[src/rtl/if_fetch_unit.sv]
// Instruction-fetch stage: owns the PC, runs a req/ready handshake to instruction
// memory and feeds the IF/ID register, inserting bubbles and flush pulses as needed.
module if_fetch_unit #(
    parameter logic [31:0] RESET_PC = 32'h0000_0000
) (
    input  logic        clk,
    input  logic        rst_n,
    output logic        imem_req,
    output logic [31:0] imem_addr,
    input  logic        imem_ready,
    input  logic [31:0] imem_rdata,
    input  logic        stall,
    input  logic        branch_taken,
    input  logic [31:0] branch_target,
    output logic [31:0] instruction,
    output logic [31:0] PCplus4,
    output logic        instr_valid,
    output logic        IF_Flush
);

    localparam logic [1:0] S_IDLE  = 2'd0;
    localparam logic [1:0] S_FETCH = 2'd1;
    localparam logic [1:0] S_HOLD  = 2'd2;
    localparam logic [1:0] S_DRAIN = 2'd3;

    logic [1:0]  state_reg, state_next;
    logic [31:0] pc_reg, pc_next;
    logic [31:0] instr_reg, instr_next;
    logic [31:0] pcplus4_reg, pcplus4_next;
    logic        valid_reg, valid_next;
    logic        flush_reg, flush_next;
    logic        req_reg, req_next;
    logic [31:0] hold_buf_reg, hold_buf_next;
    logic [31:0] redirect_pc_reg, redirect_pc_next;

    logic [31:0] target_aligned;
    logic [31:0] pc_plus4;

    assign target_aligned = branch_target & 32'hFFFF_FFFC;
    assign pc_plus4       = pc_reg + 32'd4;

    always_comb begin
        state_next       = state_reg;
        pc_next          = pc_reg;
        instr_next       = instr_reg;
        pcplus4_next     = pcplus4_reg;
        valid_next       = valid_reg;
        flush_next       = 1'b0;
        hold_buf_next    = hold_buf_reg;
        redirect_pc_next = redirect_pc_reg;

        case (state_reg)
            S_IDLE: begin
                state_next = S_FETCH;
                if (branch_taken) begin
                    pc_next    = target_aligned;
                    flush_next = 1'b1;
                    instr_next = 32'h0;
                    valid_next = 1'b0;
                end
            end
            S_FETCH: begin
                if (branch_taken) begin
                    flush_next = 1'b1;
                    instr_next = 32'h0;
                    valid_next = 1'b0;
                    if (imem_ready) begin
                        pc_next = target_aligned;
                    end else begin
                        // The outstanding request must complete at the old address first.
                        redirect_pc_next = target_aligned;
                        state_next       = S_DRAIN;
                    end
                end else if (imem_ready) begin
                    if (stall) begin
                        hold_buf_next = imem_rdata;
                        state_next    = S_HOLD;
                    end else begin
                        instr_next   = imem_rdata;
                        pcplus4_next = pc_plus4;
                        valid_next   = 1'b1;
                        pc_next      = pc_plus4;
                    end
                end else if (!stall) begin
                    instr_next = 32'h0;
                    valid_next = 1'b0;
                end
            end
            S_HOLD: begin
                if (branch_taken) begin
                    pc_next    = target_aligned;
                    flush_next = 1'b1;
                    instr_next = 32'h0;
                    valid_next = 1'b0;
                    state_next = S_FETCH;
                end else if (!stall) begin
                    instr_next   = hold_buf_reg;
                    pcplus4_next = pc_plus4;
                    valid_next   = 1'b1;
                    pc_next      = pc_plus4;
                    state_next   = S_FETCH;
                end
            end
            S_DRAIN: begin
                instr_next = 32'h0;
                valid_next = 1'b0;
                if (branch_taken) begin
                    redirect_pc_next = target_aligned;
                    flush_next       = 1'b1;
                end
                if (imem_ready) begin
                    pc_next    = branch_taken ? target_aligned : redirect_pc_reg;
                    state_next = S_FETCH;
                end
            end
            default: state_next = S_IDLE;
        endcase

        req_next = (state_next == S_FETCH) || (state_next == S_DRAIN);
    end

    always_ff @(posedge clk) begin
        if (!rst_n) begin
            state_reg       <= S_IDLE;
            pc_reg          <= RESET_PC;
            instr_reg       <= 32'h0;
            pcplus4_reg     <= 32'h0;
            valid_reg       <= 1'b0;
            flush_reg       <= 1'b0;
            req_reg         <= 1'b0;
            hold_buf_reg    <= 32'h0;
            redirect_pc_reg <= 32'h0;
        end else begin
            state_reg       <= state_next;
            pc_reg          <= pc_next;
            instr_reg       <= instr_next;
            pcplus4_reg     <= pcplus4_next;
            valid_reg       <= valid_next;
            flush_reg       <= flush_next;
            req_reg         <= req_next;
            hold_buf_reg    <= hold_buf_next;
            redirect_pc_reg <= redirect_pc_next;
        end
    end

    assign imem_req    = req_reg;
    assign imem_addr   = pc_reg;
    assign instruction = instr_reg;
    assign PCplus4     = pcplus4_reg;
    assign instr_valid = valid_reg;
    assign IF_Flush    = flush_reg;

endmodule

[config.mk]
export PLATFORM = ihp-sg13g2
export DESIGN_NAME = if_fetch_unit
export DESIGN_NICKNAME = d
export VERILOG_FILES = /design/src/rtl/if_fetch_unit.sv
export SDC_FILE = /design/constraint.sdc
export NUM_CORES = 1
export LEC_CHECK = 0
export BUFFER_PORTS_ARGS = -buffer_cell sg13g2_buf_4
export CAP_MARGIN = 0
export CORE_MARGIN = 20
export CORE_UTILIZATION = 46
export DETAILED_ROUTE_END_ITERATION = 12
export GPL_TIMING_DRIVEN = 1
export HOLD_SLACK_MARGIN = 0.12
export PLACE_DENSITY = 0.69
export SETUP_SLACK_MARGIN = 0.1
export SYNTH_ARGS = -nofsm -noshare
export SYNTH_HDL_FRONTEND = slang
export SYNTH_SLANG_ARGS = --single-unit
[constraint.sdc]
create_clock -name clk -period 1.5 [get_ports clk]
set_clock_uncertainty 0.05 [all_clocks]
set_input_delay 0.15 -clock clk [delete_from_list [all_inputs] [get_ports clk]]
set_output_delay 0.15 -clock clk [all_outputs]
set_load 0.005 [all_outputs]
Yosys cells after proc, flatten, opt, wreduce, memory -nomap -nowiden --
Index checks and enable logic that the tools add are counted.
Word-level totals: word-level logic and storage cells 79, bits of input ports 69, output and inout bits 99, bits in registers 165
Operators by class: bitwise gates (word level) 1, equality and inequality tests 15, multiplexer cells 42, reductions and logical operators 11, add/sub/neg operators 1
Operators with widths (number):
- two-way mux 32 bit | 21
- one-hot mux 32 bit (4 select lines) | 2
- one-hot mux 32 bit (2 select lines) | 2
- adder 32 x 3 -> 32 bit (second input constant) | 1
- two-way mux 2 bit | 7
- != test 2 bit (second input constant) | 7
- AND reduction 3 bit | 3
- two-way mux 1 bit | 8
- one-hot mux 2 bit (4 select lines) | 1
- AND reduction 4 bit | 2
- equality test 2 bit (second input constant) | 3
- != test 3 bit (second input constant) | 2
- equality test 2 x 1 -> 1 bit (second input constant) | 2
- != test 4 bit (second input constant) | 1
- one-hot mux 1 bit (4 select lines) | 1
- nonzero test 2 bit | 2
- OR reduction 4 bit | 1
- zero test 2 bit | 1
- AND reduction 2 bit | 1
- logical OR 1 bit | 1
- inverter 1 bit | 1

Logic depth before layout (Yosys ltp) --
Gate-level depths: netlist (run 1).
word-level depth 6, gate-level depth with buffers 10, mapped depth without buffers 6

Least setup slack after synthesis (run 1) --
No wires, ideal clock.
path type reg2reg, from register pc_reg[3], in the netlist imem_addr[3], to register pc_reg[29], in the netlist imem_addr[29], buffers on the path 3, cell stages (with the launch flop) 10, period minus slack after synthesis 1379 ps, path slack 121 ps, data required time 1325 ps, setup time 125 ps, arrival 1205 ps, cells stage by stage dfrbpq_1 > buf_8 > and4_1 > buf_4 > and4_1 > buf_8 > nand4_1 > a21o_1 > nand3_1 > o21ai_1
Between the ends: longest elaborated chain between the ends 5, elaborated cells on any way between the ends 6, classes of those cells add/sub: 1; mux: 5
RTL lines:
- start: declaration | RTL line 27 | logic [31:0] pc_reg, pc_next;
- start signal: assignment | RTL line 135 | pc_reg <= pc_next;
- adder 32 x 3 -> 32 bit * | RTL line 40 | assign pc_plus4 = pc_reg + 32'd4;
- two-way mux 32 bit * | RTL line 75, 96
- two-way mux 32 bit | RTL line 74 | end else if (imem_ready) begin
- two-way mux 32 bit | RTL line 63 | if (branch_taken) begin
- one-hot mux 32 bit (4 select lines) * | RTL line 52 | case (state_reg)
Every way passes the cells marked *; elsewhere a longest branch is shown, timed or not. The select of a mux whose other input is x is not followed. A chain may end at the register's enable or synchronous reset.

Final worst setup path (run 1) --
from register pc_reg[12], in the netlist imem_addr[12], to register pcplus4_reg[31], in the netlist PCplus4[31]
Between the ends: longest elaborated chain between the ends 5, elaborated cells on any way between the ends 6, classes of those cells add/sub: 1; mux: 5
RTL lines:
- adder 32 x 3 -> 32 bit * | RTL line 40
- two-way mux 32 bit * | RTL line 75, 96
- two-way mux 32 bit | RTL line 74
- two-way mux 32 bit | RTL line 63
- one-hot mux 32 bit (2 select lines) * | RTL line 52
- end signal: assignment | RTL line 137 | pcplus4_reg <= pcplus4_next;
- end: declaration | RTL line 29 | logic [31:0] pcplus4_reg, pcplus4_next;
Marked as above.

==> impl_results.md, run 1 <==
- Hold Vio Cnt, Final: 0
- Die width: 225 µm
- Fraction of layout cells with a size suffix above 1: 0.191
- Hold_ws: 0.228 ns
- #FFs+latches synth: 164
- P&R area growth vs syn: 43.8%
- First-pass GRT wire length: 59.3 mm
- Slew Limit Fails: 0
- Peak VDD IR: 9.03 mV
- DRC Markers: 0
- Tap Cells: 0
- Nets: 1602
- Logic pwr share: 0.103
- WP data arrival: 1.59 ns
- Die span in y: 225 µm
- CP endpoint kind: flip-flop
- Largest family of logic cells by synthesized area: simple AND/OR/NAND/NOR gates
- Die Area: 50700 µm²
- Max-fanout violation count: 1
- Ant diodes: 0
- Switching pwr: 0.00220 W
- Power Total: 0.0122 W
- Mux contribution to synthesized area: 0.0104
- Fmax: 0.716 GHz
- Number of I/O pins: 168
- Synth cell types: 34
- CTS buffer count: 49
- Period utilisation layout: 0.931
- Most frequent cells in the layout: 174 x buf_4, 164 x tiehi, 156 x dfrbpq_1
- Gr usage total: 0.100
- Buffers on Ports: 165
- Outcome: complete, but fails checks
- Int Power: 0.00996 W
- Root Driver: buf_8
- Initial Util: 0.470
- Num rows: 48
- Commonest non-fill, non-tap cell in the layout: buf_4
- Synth Instances: 991
- Clk buf depth: 3
- Maxcap violations: 0
- Crit path time final: 1.40 ns
- Sw Share: 0.181
- Core area: 33500 µm²
- Vias in the first global route: 8815
- Min-Delay Path Class: reg2reg
- Failing checks: fanout limit
- Xor and xnor area share after synthesis: 0.0276
- Simple-Gate Fraction of Synth Area: 0.195
- Total vias in the final route: 8604
- Largest net degree at the start of global routing: 17
- Mean Syn Cell Area: 15.9 µm²
- Total wire length: 38.6 mm
- Final ANT Viol Nets: 0
- Post-synthesis compound-gate area fraction: 0.186
- Vias per cell: 5.61
- RSZ-0062 raised after global routing: yes
- DR iter-0 viols: 377
- Initial antenna violation count: 0
- CTS tree: done
- Total clock sinks: 164
- Setup violators final: 0
- YS warnings: 1
- Crit path kind: reg2reg
- Largest fanout on the critical path: 8
- Slew @ Worst Pin: 0.261 ns
- Finished Layout Cells: 1535
- Req. time, crit path: 1.70 ns
- Sequential Power Share: 0.516
- Grt ovf: 0
- Lkg Pwr: 840 nW
- Final Wtd Congestion: 0.529
- Post-synthesis sequential area ratio: 0.510
- Worst-Skew Late Latency: 0.37 ns
- Fin Setup TNS: 0 ns
- H-tree Lvls: 5
- Reg clk slew, reported paths: 0.03 ns
- Clock power frac: 0.381
- PD cells: 537 nW/µm²
- Drt first pass iters: 4
- Top FF cell, synth: dfrbpq_1
- Wire per inst: 25.1 µm
- Dpl cells: 1393
- Mapped cell area: 15800 µm²
- Worst Setup Start Kind: flip-flop
- DP HPWL: 29.5 mm
- # fillers: 1677
- Slew HR: 0.896
[stage by stage]
| step | utilization | cell area (µm²) | setup slack (ns) |
|---|---|---|---|
| global placement | 0.589 | 19700 | 0.0702 |
| finish | 0.676 | 22700 | 0.104 |
| CTS | 0.668 | 22400 | 0.103 |
| global route | 0.676 | 22700 | 0.0304 |
| detailed placement | 0.589 | 19700 | 0.0795 |
| floorplan | - | 16900 | 0.121 |
[final timing paths]
kind / startpoint / to / slack, ns / cells past startpoint
worst max-delay path: imem_addr[12]$_SDFFE_PN0P_ / PCplus4[31]$_SDFFE_PN0P_ / 0.10 / 7
worst max register to register: imem_addr[12]$_SDFFE_PN0P_ / PCplus4[31]$_SDFFE_PN0P_ / 0.10 / 7
worst min-delay path: redirect_pc_reg[1]$_SDFFE_PN0P_ / redirect_pc_reg[1]$_SDFFE_PN0P_ / 0.23 / 1
worst min register to register: redirect_pc_reg[1]$_SDFFE_PN0P_ / redirect_pc_reg[1]$_SDFFE_PN0P_ / 0.23 / 1
[per-layer routing]
layer   routed length (µm)  track usage  vias up
Metal2               19300        0.237     3914
Metal4                1400      0.00129        2
Metal5                   9            0        -
Metal3               17900        0.170      201
Metal1                   -            -     4487
[cells in the mapped netlist, types with 4 or more instances]
library cell    n  area share
and3_1          7      0.0056
nand2_1       154       0.071
o21ai_1        95       0.055
mux2_1          9       0.010
nor4_1          4      0.0028
xnor2_1        18       0.017
nand2b_1       19       0.011
a221oi_1       19       0.017
buf_4           5      0.0046
buf_8          11       0.016
nor2_1         64       0.029
and4_1          4      0.0037
nor3_1         12      0.0069
buf_2          29       0.017
inv_1          19      0.0066
dfrbpq_1      164        0.51
nand4_1         9      0.0062
nand3_1        62       0.036
nor2b_1         5      0.0029
xor2_1         12       0.011
a21o_1         13       0.010
a22oi_1        45       0.031
buf_1          58       0.027
a21oi_1       126       0.073
and2_1         15      0.0086
[power by group through the flow]
stage | Sequential (W) | Combinational (W) | Clock, W
final | 0.00627 | 0.00125 | 0.00464
after detailed placement | 0.00632 | 0.00109 | 0
after CTS | 0.00627 | 0.00122 | 0.00467
after global routing | 0.00629 | 0.00138 | 0.00488
after floorplan | 0.00631 | 0.000568 | 0
after global placement | 0.00631 | 0.00108 | 0
[critical path, stage by stage (launching register included)]
cell	delay, ns
dfrbpq_1	0.19
and4_1	0.19
and4_2	0.22
buf_8	0.10
nand4_1	0.22
xnor2_1	0.14
nand2_1	0.09
a21oi_1	0.07
[logic make-up after synthesis]
kind of cell | Yosys count
AO/OA/AOI/OAI | 298
XOR/XNOR | 30
buffers and inverters | 122
flip-flops | 164
multiplexers | 9
other | 1
AND/OR/NAND/NOR | 367
[what timing repair did]
| action | in CTS | in global routing |
|---|---|---|
| setup buffers | 2 | 20 |
| resized for setup | 4 | 41 |
| endpoints found under the setup margin | 35 | 82 |
| pin swaps | 1 | 25 |
| hold endpoints to repair | 132 | 0 |
| hold buffers | 67 | 0 |
[layout make-up]
type,instances,area [µm²],area share
clock inverters,4,21.8,0.000960
inverters,19,103,0.00456
tie cells,164,1190,0.0525
multi-input cells,704,6660,0.294
flip-flops and latches,164,8050,0.355
clock buffers,49,1500,0.0663
repair buffers,431,5150,0.227
(Power assumes the default switching activity.)
==> inputs of run 2 (changes only) <==
--- a/config.mk
+++ b/config.mk
@@ -6,13 +6,14 @@
 export NUM_CORES = 1
 export LEC_CHECK = 0
 export BUFFER_PORTS_ARGS = -buffer_cell sg13g2_buf_4
-export CAP_MARGIN = 0
+export CAP_MARGIN = 15
+export CORE_ASPECT_RATIO = 0.5
 export CORE_MARGIN = 20
 export CORE_UTILIZATION = 46
 export DETAILED_ROUTE_END_ITERATION = 12
 export GPL_TIMING_DRIVEN = 1
 export HOLD_SLACK_MARGIN = 0.12
-export PLACE_DENSITY = 0.69
+export PLACE_DENSITY = 0.65
 export SETUP_SLACK_MARGIN = 0.1
 export SYNTH_ARGS = -nofsm -noshare
 export SYNTH_HDL_FRONTEND = slang
==> impl_results.md, run 2 (synthesis results as in run 1) <==
- Buffers on Ports: 165
- Outcome: complete, but fails checks
- Worst-Skew Late Latency: 0.37 ns
- WP data arrival: 1.58 ns
- Min-Delay Path Class: in2reg
- Hold Vio Cnt, Final: 0
- Die width: 302 µm
- Commonest non-fill, non-tap cell in the layout: buf_4
- Gr usage total: 0.0970
- Wire per inst: 25.0 µm
- RSZ-0062 raised after global routing: yes
- Sw Share: 0.182
- CP endpoint kind: flip-flop
- DR iter-0 viols: 557
- Maxcap violations: 0
- Total wire length: 38.3 mm
- Setup violators final: 0
- Reg clk slew, reported paths: 0.03 ns
- Max-fanout violation count: 1
- Largest stage delay, worst path: 0.25 ns
- Period utilisation layout: 0.926
- Power Total: 0.0122 W
- Sequential Power Share: 0.514
- Finished Layout Cells: 1533
- Post-Route Utilization: 0.698
- Core area: 32600 µm²
- Clock power frac: 0.381
- PD cells: 535 nW/µm²
- Lkg Pwr: 780 nW
- Slew Limit Fails: 0
- Initial Util: 0.483
- First-pass GRT wire length: 59.5 mm
- Number of I/O pins: 168
- Crit path time final: 1.39 ns
- WL Metal3: 14.1 mm
- Int Power: 0.00998 W
- Wl on Metal2: 23.3 mm
- CTS tree: done
- Largest net degree at the start of global routing: 17
- Ant diodes: 0
- Logic pwr share: 0.105
- Slew @ Worst Pin: 0.264 ns
- Vias per cell: 5.65
- Cells along the critical path: and4_1 > and4_2 > buf_1 > nand4_1 > buf_2 > nor3_2 > a221oi_1 > o21ai_1
- # fillers: 1608
- Die Area: 51600 µm²
- Slew HR: 0.895
- Largest fanout on the critical path: 5
- Failing checks: fanout limit
- Grt ovf: 0
- Peak VDD IR: 14.4 mV
- Vias in the first global route: 8647
- H-tree Lvls: 5
- Total clock sinks: 164
- DP HPWL: 29.4 mm
- Hold_ws: 0.158 ns
- Dpl cells: 1386
- Metal4 WL: 904 µm
- CTS buffer count: 49
- Switching pwr: 0.00222 W
- Most frequent cells in the layout: 174 x buf_4, 164 x tiehi, 159 x dfrbpq_1
- Nets: 1600
- DRC Markers: 0
- Crit path kind: reg2reg
- Worst Setup Start Kind: flip-flop
- Fraction of layout cells with a size suffix above 1: 0.192
- Tap Cells: 0
- P&R area growth vs syn: 44.6%
- Initial antenna violation count: 0
- Fmax: 0.720 GHz
- Root Driver: buf_8
- Die span in y: 171 µm
- Drt first pass iters: 6
- Slowest cell on the critical path: and4_2
- Final ANT Viol Nets: 0
- Num rows: 33
- Total vias in the final route: 8654
- Final Wtd Congestion: 0.487
- Req. time, crit path: 1.69 ns
- Clk buf depth: 3
## run 2: cell types whose count changed in the layout (fill, tap and decap cells not counted), sizes merged
| cell | change |
|---|---|
| buf | -3 |
| dlygate4sd3 | +1 |
## run 2: area by class of cell
type | instances | area [µm²] | share of cell area
Timing Repair Buffer | 429 | 5270 | 0.231
Clock inverter | 4 | 21.8 | 0.000955
Clock buffer | 49 | 1500 | 0.0660
Multi-Input combinational cell | 704 | 6660 | 0.292
Inverter | 19 | 103 | 0.00454
Tie cell | 164 | 1190 | 0.0522
Sequential cell | 164 | 8040 | 0.353
## run 2: through the flow
stage	TNS, ns	area (µm²)	worst slack [ns]
floorplan	0	16900	0.121
finish	0	22800	0.111
global placement	0	19800	0.0435
detailed placement	-0.00226	19800	-0.00226
global route	0	22800	0.0197
CTS	0	22500	0.106
## run 2: per-layer routing
layer,vias to the layer above,track usage,part of all wire
Metal5,-,0,0
Metal4,0,0,0.024
Metal3,190,0.130,0.37
Metal2,3959,0.274,0.61
Metal1,4505,-,-
## run 2: timing repair
| item | CTS | global route |
|---|---|---|
| setup buffers | 4 | 22 |
| hold buffers | 68 | 0 |
| pin swaps | 4 | 30 |
| resized for setup | 5 | 46 |
| endpoints found under the setup margin | 13 | 89 |
| endpoints found under the hold margin | 133 | 0 |
## run 2: power by group through the flow
stage / clock [W] / combinational (W) / sequential (W)
after detailed placement: 0 / 0.00112 / 0.00631
after global routing: 0.00489 / 0.00141 / 0.00628
after floorplan: 0 / 0.000568 / 0.00631
after CTS: 0.00470 / 0.00124 / 0.00626
final: 0.00466 / 0.00128 / 0.00627
after global placement: 0 / 0.00110 / 0.00631
## run 2: worst paths after layout
check | cells after the start | end | start | slack (ns)
worst max-delay path | 8 | imem_addr[18]$_SDFFE_PN0P_ | imem_addr[2]$_SDFFE_PN0P_ | 0.11
worst min-delay path | 6 | state_reg[1]$_SDFF_PN0_ | imem_ready | 0.16
worst min register to register | 1 | redirect_pc_reg[0]$_SDFFE_PN0P_ | redirect_pc_reg[0]$_SDFFE_PN0P_ | 0.23
worst max register to register | 8 | imem_addr[18]$_SDFFE_PN0P_ | imem_addr[2]$_SDFFE_PN0P_ | 0.11
## run 2: critical path, delay by kind of cell, from the launching register on
| kind | cells | cell delay (ns) |
|---|---|---|
| buf+inv | 2 | 0.23 |
| compound gates | 2 | 0.15 |
| flops | 1 | 0.18 |
| simple gates | 4 | 0.65 |
